--- src/rtl/ctrl_sequencer.sv ---
// Stateful control decoder: instruction decode, multi-word register load, memory-wait stalls, sticky halt.
// Optional feature macro: CTRL_PERF_CNT_EN adds perf_instr / perf_stall counters.
module ctrl_sequencer #(
    parameter int unsigned IW          = 9,
    parameter int unsigned LOAD_WORDS  = 1,
    parameter int unsigned MEM_LAT     = 0,
    parameter int unsigned MEM_TIMEOUT = 255
) (
    input  logic          Clk,
    input  logic          Reset,
    input  logic [IW-1:0] Instruction,
    input  logic          instr_valid,
    input  logic          mem_ready,
    output logic          Immediate,
    output logic          RegSet,
    output logic          BranchEn,
    output logic          ConditionBranch,
    output logic          Halt,
    output logic          Shift,
    output logic          RDX,
    output logic          MemToReg,
    output logic          RegWriteEn,
    output logic          MemWriteEn,
    output logic          Inc,
    output logic          LoadWord,
    output logic [3:0]    LoadIdx,
    output logic          Stall,
    output logic          Halted,
    output logic          MemErr
`ifdef CTRL_PERF_CNT_EN
    ,
    output logic [31:0]   perf_instr,
    output logic [31:0]   perf_stall
`endif
);

    localparam int unsigned WAIT_W    = (MEM_TIMEOUT < 2) ? 1 : $clog2(MEM_TIMEOUT + 1);
    localparam logic [2:0]  OPC_LOAD  = 3'b000;
    localparam logic [2:0]  OPC_STORE = 3'b001;
    localparam logic [2:0]  OPC_ADD   = 3'b010;
    localparam logic [2:0]  OPC_SUB   = 3'b011;
    localparam logic [2:0]  OPC_XOR   = 3'b100;
    localparam logic [2:0]  OPC_CMP   = 3'b101;
    localparam logic [2:0]  OPC_LSH   = 3'b110;
    localparam logic [2:0]  OPC_BR    = 3'b111;
    localparam logic [3:0]  LOAD_LAST = 4'(LOAD_WORDS - 1);
    localparam logic [WAIT_W-1:0] WAIT_LAST = WAIT_W'(MEM_TIMEOUT - 1);
    localparam bit          MEM_STALL = (MEM_LAT != 0);

    typedef enum logic [1:0] {
        S_RUN,
        S_LOADREG,
        S_MEMWAIT,
        S_HALTED
    } state_t;

    state_t            r_state;
    state_t            w_state_next;
    logic [3:0]        r_load_idx;
    logic [3:0]        w_load_idx_next;
    logic [WAIT_W-1:0] r_wait_cnt;
    logic [WAIT_W-1:0] w_wait_cnt_next;
    logic              r_mem_store;
    logic              w_mem_store_next;
    logic              r_mem_err;
    logic              w_mem_err_next;

    logic [2:0] w_opcode;
    logic [2:0] w_sub;
    logic       w_special;
    logic       w_cond;
    logic       w_active;
    logic       w_is_load;
    logic       w_is_store;
    logic       w_is_lsh;
    logic       w_is_br;
    logic       w_inc;
    logic       w_shift;
    logic       w_halt;
    logic       w_regset;

    // Raw field decode; gating by state and validity happens in the FSM.
    assign w_opcode   = Instruction[IW-1:IW-3];
    assign w_sub      = Instruction[IW-4:IW-6];
    assign w_special  = ~|Instruction[IW-6:0];
    assign w_cond     = Instruction[IW-4];
    assign w_active   = instr_valid & ~Reset;
    assign w_is_load  = (w_opcode == OPC_LOAD);
    assign w_is_store = (w_opcode == OPC_STORE);
    assign w_is_lsh   = (w_opcode == OPC_LSH);
    assign w_is_br    = (w_opcode == OPC_BR);
    assign w_inc      = (w_opcode == OPC_CMP) & (w_sub == 3'b111);
    assign w_shift    = w_is_br & ~w_cond & w_special;
    assign w_halt     = w_is_br & w_cond & w_special;
    assign w_regset   = w_is_lsh & (w_sub == 3'b111);

    always_ff @(posedge Clk) begin
        if (Reset) begin
            r_state     <= S_RUN;
            r_load_idx  <= 4'd0;
            r_wait_cnt  <= '0;
            r_mem_store <= 1'b0;
            r_mem_err   <= 1'b0;
        end else begin
            r_state     <= w_state_next;
            r_load_idx  <= w_load_idx_next;
            r_wait_cnt  <= w_wait_cnt_next;
            r_mem_store <= w_mem_store_next;
            r_mem_err   <= w_mem_err_next;
        end
    end

    always_comb begin
        Immediate        = 1'b0;
        RegSet           = 1'b0;
        BranchEn         = 1'b0;
        ConditionBranch  = 1'b0;
        Halt             = 1'b0;
        Shift            = 1'b0;
        RDX              = 1'b0;
        MemToReg         = 1'b0;
        RegWriteEn       = 1'b0;
        MemWriteEn       = 1'b0;
        Inc              = 1'b0;
        LoadWord         = 1'b0;
        Stall            = 1'b0;
        w_state_next     = r_state;
        w_load_idx_next  = r_load_idx;
        w_wait_cnt_next  = r_wait_cnt;
        w_mem_store_next = r_mem_store;
        w_mem_err_next   = r_mem_err;

        // Bubbles and reset freeze everything and silence all strobes.
        if (w_active) begin
            unique case (r_state)
                S_RUN: begin
                    Immediate       = w_is_lsh & (w_sub != 3'b110);
                    RDX             = w_is_lsh & (w_sub == 3'b110);
                    RegSet          = w_regset;
                    Inc             = w_inc;
                    ConditionBranch = w_cond;
                    BranchEn        = w_is_br & ~w_special;
                    Halt            = w_halt;
                    Shift           = w_shift;
                    MemToReg        = w_is_load;
                    MemWriteEn      = w_is_store;
                    RegWriteEn      = w_is_load | w_is_lsh | w_inc | w_shift
                                    | (w_opcode == OPC_ADD) | (w_opcode == OPC_SUB)
                                    | (w_opcode == OPC_XOR);
                    if (w_regset) begin
                        w_state_next    = S_LOADREG;
                        w_load_idx_next = 4'd0;
                    end else if (w_halt) begin
                        w_state_next = S_HALTED;
                    end else if (MEM_STALL && (w_is_load | w_is_store) && !mem_ready) begin
                        Stall            = 1'b1;
                        RegWriteEn       = 1'b0;
                        w_state_next     = S_MEMWAIT;
                        w_wait_cnt_next  = '0;
                        w_mem_store_next = w_is_store;
                    end
                end
                S_LOADREG: begin
                    LoadWord = 1'b1;
                    if (r_load_idx == LOAD_LAST) begin
                        w_state_next    = S_RUN;
                        w_load_idx_next = 4'd0;
                    end else begin
                        w_load_idx_next = r_load_idx + 4'd1;
                    end
                end
                S_MEMWAIT: begin
                    MemWriteEn = r_mem_store;
                    MemToReg   = ~r_mem_store;
                    if (mem_ready) begin
                        RegWriteEn   = ~r_mem_store;
                        w_state_next = S_RUN;
                    end else begin
                        Stall = 1'b1;
                        if (r_wait_cnt == WAIT_LAST) begin
                            w_mem_err_next = 1'b1;
                            w_state_next   = S_HALTED;
                        end else begin
                            w_wait_cnt_next = r_wait_cnt + WAIT_W'(1);
                        end
                    end
                end
                S_HALTED: begin
                    w_state_next = S_HALTED;
                end
                default: begin
                    w_state_next = S_RUN;
                end
            endcase
        end
    end

    assign LoadIdx = r_load_idx;
    assign Halted  = (r_state == S_HALTED);
    assign MemErr  = r_mem_err;

`ifdef CTRL_PERF_CNT_EN
    logic        w_retire;
    logic [31:0] r_perf_instr;
    logic [31:0] r_perf_stall;

    // An instruction retires when decoded in RUN without stalling, or when its memory wait completes.
    assign w_retire = w_active & (((r_state == S_RUN) & ~Stall)
                                | ((r_state == S_MEMWAIT) & mem_ready));

    always_ff @(posedge Clk) begin
        if (Reset) begin
            r_perf_instr <= 32'd0;
            r_perf_stall <= 32'd0;
        end else if (r_state != S_HALTED) begin
            r_perf_instr <= r_perf_instr + 32'(w_retire);
            r_perf_stall <= r_perf_stall + 32'(Stall);
        end
    end

    assign perf_instr = r_perf_instr;
    assign perf_stall = r_perf_stall;
`endif

endmodule

--- config.mk ---
export PLATFORM = ihp-sg13g2
export DESIGN_NAME = ctrl_sequencer
export DESIGN_NICKNAME = d
export VERILOG_FILES = /design/src/rtl/ctrl_sequencer.sv
export SDC_FILE = /design/constraint.sdc
export NUM_CORES = 1
export LEC_CHECK = 0
export ABC_AREA = 1
export BUFFER_PORTS_ARGS = -buffer_cell sg13g2_buf_4
export CAP_MARGIN = 20
export CORE_MARGIN = 20
export CORE_UTILIZATION = 30
export CTS_CLUSTER_DIAMETER = 30
export DETAILED_ROUTE_END_ITERATION = 16
export SLEW_MARGIN = 20
export SYNTH_ARGS = -nofsm -noshare
export SYNTH_HDL_FRONTEND = slang
export SYNTH_SLANG_ARGS = --single-unit
--- constraint.sdc ---
create_clock -name Clk -period 1 [get_ports Clk]
set_input_delay 0.1 -clock Clk [delete_from_list [all_inputs] [get_ports Clk]]
set_output_delay 0.1 -clock Clk [all_outputs]
set_load 0.02 [all_outputs]
After elaboration in Yosys (flattened, before gate mapping)
Index checks and enable logic that the tools add are counted.

operators by class
  add/subtract/negate cells = 2
  equality and inequality tests = 18
  muxes and demuxes = 37
  bitwise gates (word level) = 20
  reductions and logical operators = 10

operators with widths
  kind                 number
  $mux 1               26
  $eq 3x3->1 const B   6
  $reduce_and 4->1     3
  $and 1x1->1          10
  $mux 2               5
  $ne 3x3->1 const B   3
  $add 8x1->8 const B  1
  $eq 8x8->1 const B   1
  $mux 4               2
  $pmux 2 s4           1
  $pmux 4 s2           1
  $eq 3x2->1 const B   2
  $or 1x1->1           6
  $add 4x1->4 const B  1
  $eq 2x2->1 const B   2
  $logic_not 4->1      1
  $ne 2x2->1 const B   2
  $not 1->1            4
  $pmux 1 s2           2
  $reduce_or 4->1      1
  $eq 3x1->1 const B   1
  $logic_not 3->1      1
  $reduce_and 3->1     1
  $eq 2x1->1 const B   1
  other kinds (3)      3

word-level totals
  register bits after elaboration = 15
  bits of input ports = 13
  word-level logic and storage cells = 91

Logic depth before layout (Yosys ltp)
Gate-level depths: netlist of run 1.

  word-level depth = 9
  gate-level depth with buffers = 11
  gate-level depth less buffers = 10

Worst setup path after synthesis of run 1
No wires, ideal clock.

  path type = register to output
  start = register r_state[1]
  end = output RegWriteEn
  data arrival time = 0.994 ns
  data required time = 0.900 ns
  setup slack = -0.094 ns
  cell stages (with the launch flop) = 7
  path buffers = 0
  cell sequence = dfrbpq_1 inv_1 nand2_1 nor2_1 inv_1 nor3_1 nand3b_1

on the way
  word-level cells in the longest chain between the ends = 3

ends and longest elaborated chain
  element                                               RTL line  text
  start, declared                                       57        state_t r_state;
  start signal, assigned                                105       r_state <= w_state_next;
  $eq 2x2->1 / $logic_not 2->1 (equally long branches)  135       unique case (r_state)
  $pmux 1 s2 (*)                                        135
  $mux 1 (*)                                            134       if (w_active) begin
  end, declared                                         22        output logic RegWriteEn,

Every way passes the cells marked *; elsewhere a longest branch is shown, timed or not.

Final worst setup path of run 1
Ends and elaborated chain as after synthesis.

==> reports/results.ini, run 1 <==
[run_status]
outcome=complete, but fails checks
violations=negative setup slack

[global_route]
grt_pass1_wl_um=6600
antenna_found_initial=0
first_global_vias=1206
grt_max_degree=9
track_usage_pct=4.26
grt-ovfl-total=0

[worst_setup_path]
cp_max_fo=2
path_cells=inv_2 -> nand2_2 -> nor2_2 -> buf_2 -> buf_8 -> o21ai_1 -> nand3b_1 -> buf_4
arrival_ps=970
critPathTopFamily=buffers and inverters
cp_slowest_cell=dfrbpq_2
setup.worst_path.start=r_state[1]
slowest_delay_ps=200
worstSetupStartpointType=flop
rr_startpoint=r_state[1]
cp.required_ps=900
cp.buffers_inverters=4
endpoint_kind=output pin
crit_type=flop to output pin

[floorplanning]
die_w_um=120
start_util_pct=31.9
die_y_um=120
die_area_um2=14300
rows=20
tapCellCount=0
design.core.area_um2=5990
io_pins=32

[clock_network]
cts_hold_buf=0
path_clk_slew_ps=40
cts_root_buffer=buf_4
cts_max_path_buffers=2
numCtsBuffers=5
cts.sinks=15
cts_tree=built
cts_max_level=2
clock_latency_ps=180

[cells_and_area]
num-fill-cells=360
drive_gt1_share_pct=34.8
final_common_cell=buf_4
n_antenna_cell=0
layout_common_cells=buf_4, buf_1, nand2_1
nNetsFinal=264
area.growth.synth_to_final_pct=61.1
utilization_pct=51.4

[detailed_routing]
drc=0
post_drt_via_cell_ratio=4.82
wl_um=4560
wirelength_metal2_um=2860
routed-wl-metal3_um=1620
wl_per_cell_um=18.2
route.metal4.wl_um=81
num_vias=1206
dr.pass1.iters=4
ant_nets=0
drtIter0Drc=39

[run]
maxCapViolCount=0

[timing]
tns_ps=-721
max_freq_mhz=939
setup_viol=18
drv_fanout=0
worst_slack_ps=-65.4
worstMarginPinSlew_ps=194
slew_violations=0
fin_crit_sh_pct=107
rsz0062_at_grt=true
clock_skew_ps=4.47
maxSlewHeadroom_pct=92.3
period_minus_slack_ps=1070
hold_viol=0
hold_slack_ps=132

[logic_synthesis]
synth-seq-cells=15
synth-warning-count=1
synth_area_leader_cell=dfrbpq_1
yosys.area.top_type_share_pct=38.5
ys_types=21
syn_inst=159
yosysSeqAreaShare_pct=38.5
synth_area_leaders=dfrbpq_1, nand2_1, nor2_1
syn-cell-area_um2=1910
syn_area_per_cell_um2=12.0

[power_and_ir_drop]
p_per_area_nw_per_um2=414
leakagePower_nw=202
switchingPower_mw=0.211
seqPwrFrac_pct=64.0
clkPwrFrac_pct=25.7
swShare_pct=16.6
comb_power_share_pct=10.3
ir_drop_mv=4.06
power.total_mw=1.27
p_int_mw=1.06

[place]
gp_congestion=0.474
place_hpwl_um=3320
port-buffer-count=31
dpl_worst_slack_ps=10.5

[hold_path]
hp-class=primary input to flop
holdCritStartpoint=Reset

cell usage after synthesis:
cell type,number
nand2b_2,1
nand3_1,8
nor3_1,12
dfrbpq_1,15
xnor2_1,1
tiehi,1
and2_1,1
nand2b_1,4
nor2_1,25
inv_1,19
inv_2,3
o21ai_1,5
buf_8,1
nand3b_1,2
inv_8,1
nand2_1,35
nand4_1,1
nor2b_1,6
a21oi_1,13
nand2_2,2
nor2_2,3
stage by stage:
step | area (µm²) | cells
2_1_floorplan | 2020 | 173
3_5_place_dp | 2570 | 220
4_1_cts | 2740 | 233
3_3_place_gp | 2570 | 220
5_1_grt | 3080 | 250
6_report | 3080 | 250
power by group through the flow:
| stage | clock network (mW) | logic (mW) | registers (mW) |
|---|---|---|---|
| after floorplan | 0 | 0.0519 | 0.824 |
| after global placement | 0 | 0.104 | 0.823 |
| after detailed placement | 0 | 0.105 | 0.823 |
| after CTS | 0.339 | 0.111 | 0.815 |
| after global routing | 0.365 | 0.142 | 0.815 |
| final | 0.328 | 0.131 | 0.815 |
timing repair:
action	in CTS	in global routing
setup buffers	7	18
resized for setup	10	38
endpoints found under the hold margin	0	0
pin swaps	3	10
cloned	0	0
endpoints found under the setup margin	11	26
sequential cells by signal (all words and copies together) (netlist names):
signal      flops
r_wait_cnt      8
MemErr          1
LoadIdx         4
r_state         2
metal layers:
metal / GRT usage (%) / vias up / part of all wire, %
Metal4: 0 / 0 / 1.8
Metal3: 6.17 / 18 / 35
Metal5: 0 / - / 0
Metal1: - / 679 / -
Metal2: 11.6 / 509 / 63
kinds of logic after synthesis:
group / after synthesis / synth area share, %
and+or+nand+nor: 100 / 43.1
DFF: 15 / 38.5
other: 1 / 0.380
xor gates and xnor gates: 1 / 0.760
AOI/OAI and AO/OA: 18 / 8.56
buffers and inverters: 24 / 8.75
final cells by class:
cell class,instances,area [µm²],share of cell area (%)
Tie cell,15,109,3.54
Sequential cell,15,738,24.0
Clock buffer,5,72.6,2.36
Inverter,23,163,5.31
Timing Repair Buffer,72,860,28.0
Clock inverter,1,5.44,0.177
Multi-Input combinational cell,119,1130,36.6
worst min-delay path: cells and delay by family:
kind	cells	cell delay, ps
compound gates	1	30
buf+inv	2	120
simple gates	1	40
final timing paths:
check / endpoint / slack [ps] / cells past startpoint
min reg2reg: r_wait_cnt[4] / 280 / 2
min: LoadIdx[0] / 130 / 4
max reg2reg: r_wait_cnt[5] / -60 / 10
max: RegWriteEn / -70 / 8
No activity file was read; power rests on OpenSTA's default activity.
==> run 2, diff against run 1 <==
--- a/config.mk
+++ b/config.mk
@@ -5,7 +5,6 @@
 export SDC_FILE = /design/constraint.sdc
 export NUM_CORES = 1
 export LEC_CHECK = 0
-export ABC_AREA = 1
 export BUFFER_PORTS_ARGS = -buffer_cell sg13g2_buf_4
 export CAP_MARGIN = 20
 export CORE_MARGIN = 20
==> run 2 against run 1 <==
  * The flow still finishes with violations (negative setup slack)
  * Area after synthesis decreased by 4.3%
  * Via count is 10% lower
  * First-iteration DRC count grew 51%
  * Clock skew increased by 0.51 ps
  * Sequential cell count did not move
==> reports/results.ini, run 2 <==
[run_status]
outcome=complete, but fails checks
violations=negative setup slack

[clock_network]
cts.sinks=15  ; unchanged
clock_latency_ps=180  ; about the same
path_clk_slew_ps=40  ; about the same
cts_hold_buf=0  ; unchanged
numCtsBuffers=5  ; unchanged
cts_root_buffer=buf_4
cts_tree=built
cts_max_path_buffers=2  ; unchanged
cts_max_level=2  ; unchanged

[logic_synthesis]
synth_area_leaders=dfrbpq_1, nor2_1, nand2b_1
syn_area_per_cell_um2=15.0  ; +25%
synth-seq-cells=15  ; unchanged
ys_types=30  ; +43%
post-synth-top-count-cell=nor2_1
syn_inst=122  ; -23%
synth-warning-count=1  ; unchanged
yosys.area.top_type_share_pct=40.2  ; +1.7 points
yosys_most_used_dff=dfrbpq_1
syn-cell-area_um2=1830  ; -4.3%
synth_area_leader_cell=dfrbpq_1
synth_commonest_cells=nor2_1, dfrbpq_1, nand2b_1
yosysSeqAreaShare_pct=40.2  ; +1.7 points

[worst_setup_path]
cp_slowest_cell=dfrbpq_2
rr_startpoint=r_state[1]
rrSetupSlack_ps=-100  ; -40 ps
ff2ff_path_depth=8  ; -2
worstReg2RegEnd=r_wait_cnt[7]
critPathCapture=RDX
crit_type=flop to output pin
setup.worst_path.start=r_state[1]
worstSetupStartpointType=flop
path_cells=buf_1 -> buf_2 -> or2_1 -> or3_1 -> nor2b_1 -> buf_4
cp_max_fo=5  ; +3
slowest_delay_ps=200  ; about the same
endpoint_kind=output pin
arrival_ps=1020  ; +50 ps
cp.required_ps=900  ; about the same

[hold_path]
hp-class=primary input to flop

[timing]
period_minus_slack_ps=1120  ; +50.4 ps
hold_slack_ps=208  ; +76.0 ps
tns_ps=-1210  ; -490 ps
worst_slack_ps=-116  ; -50.4 ps
maxSlewHeadroom_pct=91.6  ; -0.67 points
max_freq_mhz=896  ; -4.5%
hold_viol=0  ; unchanged
rsz0062_at_grt=true
slew_violations=0  ; unchanged
worstMarginPinSlew_ps=210  ; +16.8 ps
setup_viol=18  ; unchanged
fin_crit_sh_pct=112  ; +5.0 points
drv_fanout=0  ; unchanged
clock_skew_ps=4.99  ; +0.515 ps

[place]
port-buffer-count=31  ; unchanged
gp_congestion=0.578  ; +22%
dp_cells=190  ; -14%
place_hpwl_um=3480  ; +4.9%
dpl_worst_slack_ps=-15.8  ; -26.3 ps

[floorplanning]
die_w_um=118  ; -1.4%
rows=19  ; -5.0%
design.core.area_um2=5580  ; -6.7%
die_y_um=118  ; -1.4%
tapCellCount=0  ; unchanged
io_pins=32  ; unchanged
die_area_um2=13900  ; -2.9%
start_util_pct=32.7  ; +0.84 points

[power_and_ir_drop]
leakagePower_nw=190  ; -5.9%
ir_drop_mv=3.49  ; -14%
p_per_area_nw_per_um2=452  ; +9.1%

[cells_and_area]
regMostFlops=r_wait_cnt
layout_common_cells=buf_4, buf_1, tiehi
area.growth.synth_to_final_pct=54.1
utilization_pct=50.4  ; -0.94 points
final_common_cell=buf_4
drive_gt1_share_pct=32.2  ; -2.6 points
nNetsFinal=225  ; -15%
fin_cells=211  ; -16%
largest_register_ffs=8  ; unchanged
n_antenna_cell=0  ; unchanged

[global_route]
antenna_found_initial=0  ; unchanged
grt_max_degree=8  ; -1
grt_pass1_wl_um=6970  ; +5.7%
grt-ovfl-total=0  ; unchanged
track_usage_pct=4.55  ; +0.29 points
first_global_vias=1113  ; -7.7%

[detailed_routing]
dr.pass1.iters=4  ; unchanged
post_drt_via_cell_ratio=5.13  ; +6.3%
drc=0  ; unchanged
drtIter0Drc=59  ; +51%
wl_um=4400  ; -3.4%
ant_nets=0  ; unchanged
wl_per_cell_um=20.9  ; +14%
num_vias=1082  ; -10%

[run]
maxCapViolCount=0  ; unchanged

run 2: changes by cell type after synthesis, moves of 6 or more:
cell and delta:
nand2_1 -29, inv_1 -12, a21oi_1 -9, nor2_1 -9, and2_1 +6
run 2: logic make-up after synthesis:
logic type | count (synthesis) | synth area share, %
DFF | 15 | 40.2
AOI/OAI and AO/OA | 11 | 5.96
muxes | 2 | 1.99
and+or+nand+nor | 73 | 38.9
xor gates and xnor gates | 9 | 7.15
buffers and inverters | 11 | 5.36
other | 1 | 0.397
run 2: power breakdown:
group	internal, mW	switching, mW
Sequential	0.815	0.00155
Clock	0.186	0.143
Combinational	0.0625	0.0647
Total	1.06	0.209
run 2: critical path, delay by kind of cell (launching register included):
kind / cells / cell delay [ps]
buf+inv: 3 / 290
simple gates: 3 / 340
flops: 1 / 200
run 2: worst min path at each step:
stage	start	end	slack [ps]	depth (start not counted)
global placement	MemErr	MemErr	280	2
CTS	Reset	r_wait_cnt[7]	200	3
detailed placement	MemErr	MemErr	280	2
finish	mem_ready	r_state[1]	210	4
floorplan	Reset	LoadIdx[2]	220	2
global route	instr_valid	r_state[0]	200	3
run 2: routing by layer:
layer | routed length [µm] | share of wire (%) | track usage (%)
Metal5 | 0 | 0 | 0
Metal2 | 2530 | 57 | 12.0
Metal3 | 1770 | 40 | 6.85
Metal4 | 106 | 2.4 | 0
run 2: layout make-up:
cell class,count,area (µm²)
clock buffer,5,72.6
clock inverter,1,5.44
fill,342,2770
inverter,7,38.1
multi-input combinational,95,1040
sequential,15,740
tie,15,109
timing repair buffer,73,813
run 2: metrics by stage:
step	area (µm²)	power [mW]
2_1_floorplan	1940	0.878
3_3_place_gp	2530	0.936
3_5_place_dp	2530	0.939
4_1_cts	2720	1.28
5_1_grt	2820	1.32
6_report	2820	1.27
run 2: timing repair:
item	in CTS	in global routing
gates resized for setup	11	12
endpoints found under the setup margin	11	20
setup buffers	8	8
pin swaps	9	11
==> run 3, diff against run 2 <==
--- a/config.mk
+++ b/config.mk
@@ -5,9 +5,8 @@
 export SDC_FILE = /design/constraint.sdc
 export NUM_CORES = 1
 export LEC_CHECK = 0
-export BUFFER_PORTS_ARGS = -buffer_cell sg13g2_buf_4
+export BUFFER_PORTS_ARGS = -buffer_cell sg13g2_buf_1
 export CAP_MARGIN = 20
-export CORE_MARGIN = 20
 export CORE_UTILIZATION = 30
 export CTS_CLUSTER_DIAMETER = 30
 export DETAILED_ROUTE_END_ITERATION = 16
==> run 3 against run 2 <==
  * The flow still finishes with violations (negative setup slack)
  * Core utilization down 6.9 points
  * Wire length down 12%
  * Via count down 9.0%
  * Sequential power about the same
  * Global-route usage down 0.10 points
  * Die area down 8.3%
  * Fmax up 3.0%
  * Sequential cell count unchanged
  * Critical endpoint is now RegWriteEn
  * Highest routed layer unchanged
==> reports/results.ini, run 3 (same netlist as run 2, synthesis figures left out) <==
[hold_path]
hp-class=primary input to flop

[clock_network]
clock_latency_ps=180  ; about the same
path_clk_slew_ps=40  ; about the same
cts.sinks=15  ; unchanged
cts_hold_buf=0  ; unchanged
cts_max_path_buffers=2  ; unchanged
cts_max_level=2  ; unchanged
cts_tree=built
numCtsBuffers=5  ; unchanged
cts_root_buffer=buf_4

[detailed_routing]
drtIter0Drc=29  ; -51%
ant_nets=0  ; unchanged
routed-wl-metal3_um=1650  ; -7.1%
wl_per_cell_um=18.6  ; -11%
num_vias=985  ; -9.0%
route.metal4.wl_um=14  ; -87%
wl_um=3860  ; -12%
post_drt_via_cell_ratio=4.76  ; -7.2%
wirelength_metal2_um=2200  ; -13%
drc=0  ; unchanged
dr.pass1.iters=4  ; unchanged

[cells_and_area]
largest_register_ffs=8  ; unchanged
area.growth.synth_to_final_pct=40.0
regMostFlops=r_wait_cnt
n_antenna_cell=0  ; unchanged
fin_cells=207  ; -1.9%
drive_gt1_share_pct=21.7  ; -10 points
layout_common_cells=buf_1, buf_2, tiehi
nNetsFinal=221  ; -1.8%
final_common_cell=buf_1

[timing]
period_minus_slack_ps=1080  ; -32.9 ps
clock_skew_ps=3.01  ; -1.97 ps
fin_crit_sh_pct=108  ; -3.3 points
max_freq_mhz=923  ; +3.0%
hold_viol=0  ; unchanged
slew_violations=0  ; unchanged
rsz0062_at_grt=true
tns_ps=-544  ; +668 ps
drv_fanout=0  ; unchanged
hold_slack_ps=152  ; -55.5 ps
worstMarginPinSlew_ps=178  ; -32.3 ps
worst_slack_ps=-82.9  ; +32.9 ps
maxSlewHeadroom_pct=92.9  ; +1.3 points
setup_viol=11  ; -7

[worst_setup_path]
critPathTopFamily=simple AND/OR/NAND/NOR gates
path_cells=nor2_2 -> nand4_1 -> buf_2 -> nor4_2 -> a21oi_1 -> nand2b_1 -> buf_2
worstSetupStartpointType=flop
cp.buffers_inverters=2  ; -1
crit_top_cell=buf_2
cp.required_ps=900  ; about the same
endpoint_kind=output pin
cp_max_fo=4  ; -1
crit_type=flop to output pin
cp_slowest_cell=dfrbpq_2
slowest_delay_ps=200  ; about the same
arrival_ps=980  ; -40 ps

[global_route]
first_global_vias=1033  ; -7.2%
grt_max_degree=9  ; +1
track_usage_pct=4.45  ; -0.10 points
grt-ovfl-total=0  ; unchanged
antenna_found_initial=0  ; unchanged
grt_pass1_wl_um=6180  ; -11%

[floorplanning]
design.core.area_um2=5880  ; +5.3%
tapCellCount=0  ; unchanged
rows=20  ; +1
die_w_um=113  ; -4.2%
start_util_pct=31.1  ; -1.6 points
die_y_um=113  ; -4.2%
die_area_um2=12800  ; -8.3%
io_pins=32  ; unchanged

[power_and_ir_drop]
leakagePower_nw=216  ; +14%
p_per_area_nw_per_um2=486  ; +7.6%
clkPwrFrac_pct=25.9  ; about the same
swShare_pct=16.0  ; -0.42 points
p_int_mw=1.04  ; -1.7%
switchingPower_mw=0.199  ; -4.7%
seqPwrFrac_pct=65.6  ; +1.4 points
ir_drop_mv=2.78  ; -20%
comb_power_share_pct=8.5  ; -1.5 points

[run_status]
violations=negative setup slack
outcome=complete, but fails checks

[place]
gp_congestion=0.556  ; -3.8%
dp_cells=194  ; +2.1%
port-buffer-count=31  ; unchanged
place_hpwl_um=3200  ; -8.2%

[run]
maxCapViolCount=0  ; unchanged

[run 3: changes by cell type in the layout (fill, tap and decap cells not counted), sizes merged]
cell,change
buf,-4
[run 3: stage by stage]
| step | worst slack [ps] | power (mW) | util [%] | instance area, µm² |
|---|---|---|---|---|
| 2_1_floorplan | -56.3 | 0.878 | - | 1940 |
| 3_3_place_gp | -30.3 | 0.921 | 39.8 | 2340 |
| 3_5_place_dp | -55.7 | 0.922 | 39.8 | 2340 |
| 4_1_cts | -70.3 | 1.25 | 42.6 | 2510 |
| 5_1_grt | -193 | 1.29 | 43.5 | 2560 |
| 6_report | -82.9 | 1.24 | 43.5 | 2560 |
[run 3: worst min-delay path, delay by kind of cell]
kind                   cells  cell delay (ps)
AO/OA/AOI/OAI              1               40
buffers and inverters      2              160
[run 3: power groups by stage]
stage	clock network, mW	logic, mW	registers, mW
6_report	0.322	0.106	0.817
5_1_grt	0.360	0.117	0.816
4_1_cts	0.330	0.103	0.816
3_5_place_dp	0	0.0975	0.824
3_3_place_gp	0	0.0968	0.824
2_1_floorplan	0	0.0550	0.823
[run 3: layer usage]
metal | global-route usage (%) | part of all wire, % | up-vias
Metal1 | - | - | 581
Metal2 | 11.4 | 57 | 402
Metal3 | 6.94 | 43 | 2
Metal4 | 0 | 0.36 | 0
Metal5 | 0 | 0 | -
[run 3: cell type report]
| type | count | area (µm²) |
|---|---|---|
| inverter | 7 | 38.1 |
| clock buffer | 5 | 72.6 |
| multi-input combinational | 95 | 1030 |
| tie | 15 | 109 |
| sequential | 15 | 740 |
| fill | 385 | 3320 |
| clock inverter | 1 | 5.44 |
| timing repair buffer | 69 | 566 |
[run 3: path summary, 6_finish.rpt]
kind | startpoint | end | slack [ps] | cells after the start
worst max register to register | r_wait_cnt[1] | r_state[0] | -30 | 6
worst max-delay path | r_state[0] | RegWriteEn | -80 | 7
worst min-delay path | Reset | r_state[0] | 150 | 3
worst min register to register | MemErr | MemErr | 300 | 2
[run 3: timing repair]
action,in CTS,in global routing
setup endpoints to repair,14,22
gates resized for setup,16,12
pin swaps,6,9
setup buffers,6,2
endpoints found under the hold margin,0,0
